`src/rtl/inject_ctrl.sv`:
```
// Local injection controller: buffers PE flits in a small FIFO and
// injects the head flit into the lowest-index free router input slot.
module inject_ctrl #(
    parameter int FLIT_W     = 10,
    parameter int DEPTH      = 4,
    parameter int STARVE_MAX = 15
) (
    input  logic              clk,
    input  logic              rst_n,
    input  logic [FLIT_W-1:0] pe_flit,
    input  logic              pe_valid,
    output logic              pe_ready,
    input  logic [FLIT_W-1:0] eastad,
    input  logic [FLIT_W-1:0] westad,
    input  logic [FLIT_W-1:0] northad,
    input  logic [FLIT_W-1:0] southad,
    output logic [FLIT_W-1:0] inj_flit,
    output logic              inj_valid,
    output logic [1:0]        inj_slot,
    output logic              starve
);

    localparam int AW = $clog2(DEPTH);
    localparam int SW = $clog2(STARVE_MAX) + 1;
    localparam logic [AW:0]   FULL = (AW+1)'(DEPTH);
    localparam logic [SW-1:0] SMAX = SW'(STARVE_MAX);

    logic [FLIT_W-1:0] mem [DEPTH];
    logic [AW-1:0]     rd_ptr;
    logic [AW-1:0]     wr_ptr;
    logic [AW:0]       count;
    logic [SW-1:0]     wait_cnt;
    logic [SW-1:0]     wait_nxt;
    logic [3:0]        free;
    logic [1:0]        sel;
    logic              push;
    logic              pop;

    // A slot is free unless its valid bit is a definite 1 (x/z count as free)
    always_comb begin
        free    = '0;
        free[0] = (eastad[FLIT_W-1]  !== 1'b1);
        free[1] = (westad[FLIT_W-1]  !== 1'b1);
        free[2] = (northad[FLIT_W-1] !== 1'b1);
        free[3] = (southad[FLIT_W-1] !== 1'b1);
    end

    // Fixed-priority pick: east > west > north > south
    always_comb begin
        sel = 2'd0;
        priority case (1'b1)
            free[0]: sel = 2'd0;
            free[1]: sel = 2'd1;
            free[2]: sel = 2'd2;
            free[3]: sel = 2'd3;
            default: sel = 2'd0;
        endcase
    end

    assign pe_ready = (count != FULL);
    assign push     = pe_valid && pe_ready;
    assign pop      = (count != '0) && (|free);

    // Starvation count: cleared on empty or inject, saturating while blocked
    always_comb begin
        wait_nxt = wait_cnt;
        if ((count == '0) || pop) begin
            wait_nxt = '0;
        end else if (wait_cnt != SMAX) begin
            wait_nxt = wait_cnt + 1'b1;
        end
    end

    // Storage array has no reset; pointers and count define its contents
    always_ff @(posedge clk) begin
        if (push) begin
            mem[wr_ptr] <= pe_flit;
        end
    end

    // FIFO pointers and occupancy
    always_ff @(posedge clk or negedge rst_n) begin
        if (!rst_n) begin
            rd_ptr <= '0;
            wr_ptr <= '0;
            count  <= '0;
        end else begin
            if (push) begin
                wr_ptr <= wr_ptr + 1'b1;
            end
            if (pop) begin
                rd_ptr <= rd_ptr + 1'b1;
            end
            case ({push, pop})
                2'b10:   count <= count + 1'b1;
                2'b01:   count <= count - 1'b1;
                default: count <= count;
            endcase
        end
    end

    // Registered injection outputs; flit and slot hold when idle
    always_ff @(posedge clk or negedge rst_n) begin
        if (!rst_n) begin
            inj_flit  <= '0;
            inj_slot  <= '0;
            inj_valid <= 1'b0;
        end else begin
            inj_valid <= pop;
            if (pop) begin
                inj_flit <= {1'b1, mem[rd_ptr][FLIT_W-2:0]};
                inj_slot <= sel;
            end
        end
    end

    // Starvation counter and its registered flag
    always_ff @(posedge clk or negedge rst_n) begin
        if (!rst_n) begin
            wait_cnt <= '0;
            starve   <= 1'b0;
        end else begin
            wait_cnt <= wait_nxt;
            starve   <= (wait_nxt == SMAX);
        end
    end

endmodule
```
`config.mk`:
```
export PLATFORM = asap7
export DESIGN_NAME = inject_ctrl
export DESIGN_NICKNAME = d
export VERILOG_FILES = /design/src/rtl/inject_ctrl.sv
export SDC_FILE = /design/constraint.sdc
export NUM_CORES = 1
export LEC_CHECK = 0
export BUFFER_PORTS_ARGS = -buffer_cell BUFx2_ASAP7_75t_R
export CORE_MARGIN = 1
export CORE_UTILIZATION = 40
export CORNER = TC
export CTS_CLUSTER_DIAMETER = 50
export DETAILED_ROUTE_END_ITERATION = 8
export REMOVE_ABC_BUFFERS = 1
export SETUP_SLACK_MARGIN = 40.0
export SYNTH_ARGS = -nofsm -noshare
export SYNTH_HDL_FRONTEND = slang
export SYNTH_SLANG_ARGS = --single-unit
```
`constraint.sdc`:
```
# times in ps, capacitances in fF
create_clock -name clk -period 215 [get_ports clk]
set_input_delay 43 -clock clk [delete_from_list [all_inputs] [get_ports clk]]
set_output_delay 43 -clock clk [all_outputs]
set_load 1 [all_outputs]
```
==> flow_summary.yaml, run 1 <==
run_status:
  outcome: "finished with violations"
  violations: "setup timing"
sta:
  hold_violations: 0
  relSlewSlack: 0.6267
  worst_pin_slew_ps: 119.5
  fin_crit_ps: 257.2
  rsz0062_at_grt: "true"
  maxSlewViolCount: 0
  setup_slack_ps: -42.15
  tns_ps: -996.9
  fin_skew_ps: 5.861
  fmax_mhz: 3889
  timing.final.crit_share: 1.196
  setup_viol: 60
cts:
  cts_buffers: 9
  cts_tree: "built"
  root_buffer: "BUFx2"
  ctsHtreeMaxLevel: 3
  clk_latency_ps: 64
  clockBufferDepth: 2
  path_clk_slew_ps: 37
  cts.sinks: 62
detailed_routing:
  m4_length_um: 49
  vias_per_cell: 6.029
  dr.first_iter.drc_count: 83
  top_layer: "M5"
  routed_wl_um: 846
  ant_nets: 0
  dr_wl_m3_um: 434
  drt-m2-wl_um: 338
  post_drt_wl_per_cell_um: 1.646
  drc: 0
  dr.pass1.iters: 3
  vias: 3099
layout:
  final_area_um2: 56.45
  nets: 488
  antenna_cells: 0
  layout-drive-gt1-share: 0.4295
  final_common_cell: "BUFx3"
  layout_common_cells: "BUFx3 (54), INVx1 (52), AO21x1 (41), DFFHQNx1 (36), BUFx2 (35)"
  area_growth_pct: 33.33
critical_path:
  r2r_start: "count[1]"
  worstSetupStartpointType: "flip-flop"
  path_max_fanout: 2
  r2r_cells: 7
  crit_path_top_delay_cell: "DFFASRHQNx1"
  arrival_ps: 214
  crit_type: "flip-flop to output pin"
  cp.required_ps: 172
  crit_family: "flip-flops"
  cp_cell_sequence: "NAND2x2 > BUFx3 > OR2x2 > BUFx3"
  crit_top_cell: "BUFx3"
  cp_slowest_stage_delay_ps: 76
  reg2reg_to: "mem[1][4]"
  r2r_slack_ps: -27
  cp.buffers_inverters: 2
  critPathCaptureType: "output pin"
global_route:
  grt_pass1_vias: 2806
  grt_pass1_wl_um: 1284
  overflow: 0
  grt_use_total: 0.06879
  grt_start_max_net_pins: 31
logic_synthesis:
  ys_ff_latch: 62
  async_reset_ff_frac: 0.4194
  yosys_warnings: 1
  synth_cells: 313
  yosys.area.top_type: "DFFHQNx1"
  syn_area_um2: 42.34
  synth_cell_type_count: 29
  netlist.area_leader.share: 0.2479
  seq_area_frac_synth: 0.4807
  avgSynthCellArea_um2: 0.1353
  synth_area_leaders: "DFFHQNx1 (25%), DFFASRHQNx1 (23%), AO21x1 (8.5%), OA211x2 (6.9%), INVx1 (5.6%)"
  synth_flop_cell: "DFFHQNx1"
place:
  portBuffers: 30
  dp_hpwl_um: 530.5
  placed_cell_area_um2: 49.31
  place.gp.congestion: 0.5542
  pre_cts_ws_ps: -8.220
floorplanning:
  fp-row-count: 37
  die_h_um: 12.29
  dieArea_um2: 151.0
  ios: 68
  die_w_um: 12.29
  coreArea_um2: 102.5
  start_util: 0.4131
power:
  ir_drop_uv: 10060
  p_per_area_nw_per_um2: 34330
  p_total_uw: 1938
  power.leakage_uw: 0.04632
flow_run:
  max-cap-violations: 0
hold_path:
  hold_path.class: "input pin to async pin"
==> stage by stage <==
step	util	hold WS (ps)	cells
2_1_floorplan	-	21.84	323
3_3_place_gp	0.4811	56.08	457
3_5_place_dp	0.4811	56.25	457
4_1_cts	0.5320	0.2020	503
5_1_grt	0.5508	3.707	514
6_report	0.5508	7.016	514
==> report_power, final <==
| group | total, uW | switching, uW | internal (uW) | leakage [uW] |
|---|---|---|---|---|
| Combinational | 1030 | 428 | 603 | 0.0320 |
| Sequential | 682 | 98.3 | 584 | 0.0127 |
| Clock | 226 | 132 | 93.9 | 0.00168 |
==> synth_stat cells, types with 4 or more instances <==
cell	instances
BUFx3	4
NAND2x1	22
DFFASRHQNx1	26
BUFx6f	6
INVx1	54
OA211x2	25
AO21x1	41
XNOR2x2	4
NOR2x1	19
OA21x2	15
AND3x1	21
DFFHQNx1	36
OR3x1	15
==> layer usage <==
metal	track usage	vias to the layer above
M1	-	1246
M2	0.1517	1705
M3	0.1393	120
M4	0.01781	28
M5	0.02776	0
M6	0	0
M7	0	-
==> how the worst max path moves through the flow <==
stage	start	end	slack, ps	depth (start not counted)
finish	count[1]	pe_ready	-42	4
global route	count[1]	pe_ready	-53	4
CTS	count[1]	pe_ready	-45	4
detailed placement	count[1]	mem[2][0]	-8	4
global placement	count[1]	mem[2][0]	-9	4
floorplan	rd_ptr[0]	inj_flit[0]	-57	4
==> registers in the layout (all words and copies together) (netlist names) <==
name       count
count          3
inj_flit      10
inj_slot       2
inj_valid      1
mem           36
rd_ptr         2
starve         1
wait_cnt       5
wr_ptr         2
==> logic make-up after synthesis <==
logic type	synth area share
flip-flops	0.4807
AND/OR/NAND/NOR	0.1959
other	0.001033
buffers and inverters	0.09745
XOR/XNOR	0.02342
AO/OA/AOI/OAI	0.2014
==> timing repair <==
action	CTS	global route
setup buffers	17	7
endpoints found under the setup margin	77	77
resized for setup	38	19
hold buffers	9	2
cloned	4	2
endpoints found under the hold margin	43	4
pin swaps	23	8
==> cell type report <==
type	instances	area, um2
fillers	571	46.04
flip-flops and latches	62	20.35
multi-input cells	182	19.03
repair buffers	99	9.739
inverters	55	2.552
well taps	74	2.158
clock buffers	12	1.152
tie cells	26	1.137
clock inverters	4	0.3353
Note: power is estimated with default switching activity, not from simulation.
==> inputs of run 2 (changes only) <==
clock period = 250 ps   (was 215 ps; I/O delays follow)
==> flow_summary.yaml, run 2 (same netlist as run 1, synthesis figures left out) <==
run_status:
  outcome: "finished, final reports clean"
layout:
  layout_common_cells: "INVx1 (50), AO21x1 (41), BUFx3 (41), DFFHQNx1 (36), BUFx2 (28)"
  top_regs: "mem (36), inj_flit (10), wait_cnt (5)"
  area_growth_pct: 31.96
  top_register: "mem"
  final_common_cell: "INVx1"
  antenna_cells: 0
  nets: 469
  utilization: 0.5451
  layout-drive-gt1-share: 0.4133
  fillerInstances: 557
  largest_register_ffs: 36
power:
  combPwrFrac: 0.503
  p_int_uw: 1146
  seqPwrFrac: 0.349
  ir_drop_uv: 7783
  p_per_area_nw_per_um2: 30600
  swShare: 0.3294
  power.leakage_uw: 0.04666
  net-switching-power_uw: 563.2
  pwr-share-clk: 0.148
detailed_routing:
  dr.pass1.iters: 3
  dr.first_iter.drc_count: 65
  drt-m2-wl_um: 332
  m4_length_um: 49
  vias: 2992
  vias_per_cell: 6.044
  routed_wl_um: 811
  drc: 0
  dr_wl_m3_um: 403
  post_drt_wl_per_cell_um: 1.638
  ant_nets: 0
  top_layer: "M5"
floorplanning:
  fp-row-count: 37
  die_h_um: 12.29
  start_util: 0.4131
  die_w_um: 12.29
  dieArea_um2: 151.0
  coreArea_um2: 102.5
  ios: 68
sta:
  fmax_mhz: 4059
  maxSlewViolCount: 0
  timing.final.crit_share: 0.9853
  tns_ps: 0
  rsz0062_at_grt: "true"
  fin_skew_ps: 5.245
  hold_violations: 0
  fin_crit_ps: 246.3
  worst_pin_slew_ps: 120.1
  relSlewSlack: 0.6248
  setup_viol: 0
cts:
  clk_latency_ps: 63
  cts.sinks: 62
  clockBufferDepth: 2
  path_clk_slew_ps: 33
  cts_buffers: 9
  ctsHtreeMaxLevel: 3
  root_buffer: "BUFx2"
  cts_tree: "built"
critical_path:
  crit_path_top_delay_cell: "DFFASRHQNx1"
  crit_family: "flip-flops"
  arrival_ps: 196
  cp_cell_sequence: "NAND2x2 > OR2x2 > BUFx3"
  path_max_fanout: 2
  critPathCaptureType: "output pin"
  cp.required_ps: 200
  crit_type: "flip-flop to output pin"
  worstSetupStartpointType: "flip-flop"
  cp_slowest_stage_delay_ps: 76
  cp.buffers_inverters: 1
global_route:
  overflow: 0
  grt_use_total: 0.06750
  grt_start_max_net_pins: 27
  grt_pass1_wl_um: 1275
  grt_pass1_vias: 2773
flow_run:
  max-cap-violations: 0
place:
  portBuffers: 30
  dp_hpwl_um: 502.7
  place.gp.congestion: 0.5327
hold_path:
  hold_path.class: "input pin to flip-flop"
-- run 2: changes by cell type in the layout (fill, tap and decap cells not counted), sizes merged --
cell | previous run | this run
BUF | 111 | 94
INV | 59 | 58
OA211 | 26 | 25
-- run 2: worst reg2reg max path, stage by stage, from the launching register on --
cell	delay, ps
DFFASRHQNx1	76
NAND2x2	21
BUFx3	24
OA211x2	44
BUFx3	28
AND3x1	25
AO21x1	17
-- run 2: timing repair --
| item | 4_1_cts | 5_1_grt |
|---|---|---|
| setup buffers | 24 | 9 |
| endpoints found under the setup margin | 65 | 72 |
| pin swaps | 11 | 16 |
| cloned | 3 | 2 |
| gates resized for setup | 36 | 42 |
| hold buffers | 1 | 2 |
| hold endpoints to repair | 1 | 3 |
-- run 2: worst paths after layout --
kind                                to  slack (ps)      start  depth (start not counted)
setup / recovery              pe_ready           4   count[0]                          3
hold / removal             inj_slot[1]           5  eastad[9]                          3
setup reg to reg             mem[2][1]           5   count[0]                          6
hold reg to reg              mem[1][4]          64  mem[1][4]                          2
max in group asynchronous  wait_cnt[1]         202      rst_n                          2
min in group asynchronous     count[2]          13      rst_n                          2
-- run 2: cell type report --
class | count | area (um2) | area share
Tie cell | 26 | 1.137 | 0.02035
Tap cell | 74 | 2.158 | 0.03862
Multi-Input combinational cell | 181 | 19.09 | 0.3416
Clock buffer | 13 | 1.808 | 0.03236
Timing Repair Buffer | 81 | 8.456 | 0.1514
Inverter | 55 | 2.654 | 0.04749
Sequential cell | 62 | 20.35 | 0.3643
Clock inverter | 3 | 0.2187 | 0.003914
-- run 2: per-stage QoR --
stage | power, uW | area [um2] | hold WS (ps) | setup WS (ps) | std cells
2_1_floorplan | 1116 | 41.76 | 28.84 | -21.59 | 323
3_3_place_gp | 1253 | 47.30 | 56.19 | 16.76 | 438
3_5_place_dp | 1258 | 47.30 | 57.02 | 16.01 | 438
4_1_cts | 1640 | 53.14 | 2.897 | 0.002096 | 482
5_1_grt | 1773 | 55.87 | 0.1734 | -7.280 | 495
6_report | 1710 | 55.87 | 4.865 | 3.663 | 495
-- run 2: power groups by stage --
stage	registers, uW	clock network (uW)	logic [uW]
3_3_place_gp	599	0	654
2_1_floorplan	621	0	495
6_report	597	254	859
5_1_grt	605	266	902
3_5_place_dp	599	0	658
4_1_cts	585	257	798
-- run 2: routing by layer --
| layer | GRT usage | vias to the layer above |
|---|---|---|
| M7 | 0 | - |
| M5 | 0.02804 | 0 |
| M3 | 0.1307 | 127 |
| M1 | - | 1204 |
| M6 | 0 | 0 |
| M2 | 0.1526 | 1631 |
| M4 | 0.02047 | 30 |
==> inputs of run 3 (changes only) <==
REMOVE_ABC_BUFFERS = default   (was 1)
==> flow_summary.yaml, run 3 (same netlist as run 1, synthesis figures left out) <==
run_status:
  outcome: "finished with violations"
  violations: "setup timing"
floorplanning:
  die_w_um: 12.29
  die_h_um: 12.29
  fp-row-count: 37
  start_util: 0.4131
  coreArea_um2: 102.5
  dieArea_um2: 151.0
  ios: 68
global_route:
  grt_pass1_wl_um: 1291
  grt_pass1_vias: 2693
  grt_start_max_net_pins: 31
  overflow: 0
  grt_use_total: 0.06770
layout:
  final_area_um2: 56.96
  top_register: "mem"
  antenna_cells: 0
  final_common_cell: "INVx1"
  top_regs: "mem (36), inj_flit (10), wait_cnt (5)"
  largest_register_ffs: 36
  finalNonFillerCells: 509
  layout-drive-gt1-share: 0.4253
  layout_common_cells: "INVx1 (51), BUFx3 (49), AO21x1 (41), DFFHQNx1 (36), BUFx2 (29)"
  area_growth_pct: 34.54
  nets: 483
cts:
  path_clk_slew_ps: 35
  clockBufferDepth: 2
  cts_tree: "built"
  cts.sinks: 62
  clk_latency_ps: 64
  root_buffer: "BUFx2"
  ctsHtreeMaxLevel: 3
  cts_buffers: 9
power:
  p_per_area_nw_per_um2: 30750
  ir_drop_uv: 9944
  power.leakage_uw: 0.04837
sta:
  fin_crit_ps: 254.5
  setup_viol: 10
  hold_violations: 0
  setup_slack_ps: -4.484
  fmax_mhz: 3930
  rsz0062_at_grt: "true"
  maxSlewViolCount: 0
  relSlewSlack: 0.6360
  timing.final.crit_share: 1.018
  worst_pin_slew_ps: 116.5
  fin_skew_ps: 7.201
place:
  dp.cells: 439
  portBuffers: 30
  placed_cell_area_um2: 47.27
  dp_hpwl_um: 506.6
  place.gp.congestion: 0.5342
  pre_cts_ws_ps: 6.220
flow_run:
  max-cap-violations: 0
critical_path:
  crit_path_top_delay_cell: "DFFASRHQNx1"
  cp.required_ps: 299
  arrival_ps: 304
  crit_top_cell: "BUFx6f"
  crit_type: "flip-flop to flip-flop"
  cp_slowest_stage_delay_ps: 75
  worstSetupStartpointType: "flip-flop"
  cp_cell_sequence: "NAND2x2 > BUFx3 > BUFx6f > OA211x2 > BUFx6f > AND3x1 > AO21x1"
  path_max_fanout: 6
  critPathCaptureType: "flip-flop"
detailed_routing:
  dr.pass1.iters: 4
  dr.first_iter.drc_count: 60
  vias_per_cell: 6.041
  routed_wl_um: 834
  post_drt_wl_per_cell_um: 1.639
  vias: 3075
  drc: 0
  ant_nets: 0
hold_path:
  hold_path.class: "input pin to flip-flop"
[run 3: report_power, final]
| group | internal [uW] | switching (uW) | total, uW |
|---|---|---|---|
| combinational | 538 | 377 | 916 |
| sequential | 502 | 82.9 | 585 |
| clock | 144 | 108 | 251 |
| total | 1180 | 568 | 1750 |
[run 3: repair_timing]
| action | 4_1_cts | 5_1_grt |
|---|---|---|
| gates resized for setup | 33 | 39 |
| pin swaps | 14 | 24 |
| endpoints found under the setup margin | 63 | 71 |
| cloned | 3 | 2 |
| setup buffers | 29 | 17 |
| hold buffers | 1 | 2 |
| hold endpoints to repair | 12 | 2 |
[run 3: final timing paths]
kind,endpoint,cells after the start,from,slack [ps]
max,mem[1][8],7,count[0],-4
min,mem[3][8],2,pe_flit[8],6
max reg2reg,mem[1][8],7,count[0],-4
min reg2reg,mem[2][6],2,mem[2][6],63
max in group asynchronous,inj_valid,2,rst_n,203
min in group asynchronous,wr_ptr[1],2,rst_n,10
[run 3: stage by stage]
stage / power (uW) / hold WS (ps) / TNS (ps) / util
after floorplan: 1172 / 28.84 / 0 / -
after global placement: 1243 / 56.45 / 0 / 0.4612
after detailed placement: 1248 / 56.81 / 0 / 0.4612
after CTS: 1627 / 2.593 / 0 / 0.5205
after global routing: 1815 / 0.1135 / -57.95 / 0.5558
final: 1752 / 5.890 / -19.35 / 0.5558
[run 3: cell type report]
cell class	count	area, um2
Clock buffer	16	2.012
Fill cell	537	45.53
Inverter	55	2.595
Multi-Input combinational cell	182	19.01
Sequential cell	62	20.35
Tap cell	74	2.158
Tie cell	26	1.137
Timing Repair Buffer	94	9.696
[run 3: worst max-delay path: cells and delay by family, from the launching register on]
kind	cells	cell delay, ps
buf+inv	3	62
simple gates	2	47
flops	1	75
compound gates	2	54
[run 3: per-layer routing]
layer	part of all wire	wire [um]	vias up	track usage
M6	0	0	0	0
M4	0.072	60	32	0.02393
M3	0.47	393	129	0.1208
M5	0.026	22	0	0.02254
M1	-	-	1237	-
M7	0	0	-	0
M2	0.43	356	1677	0.1672
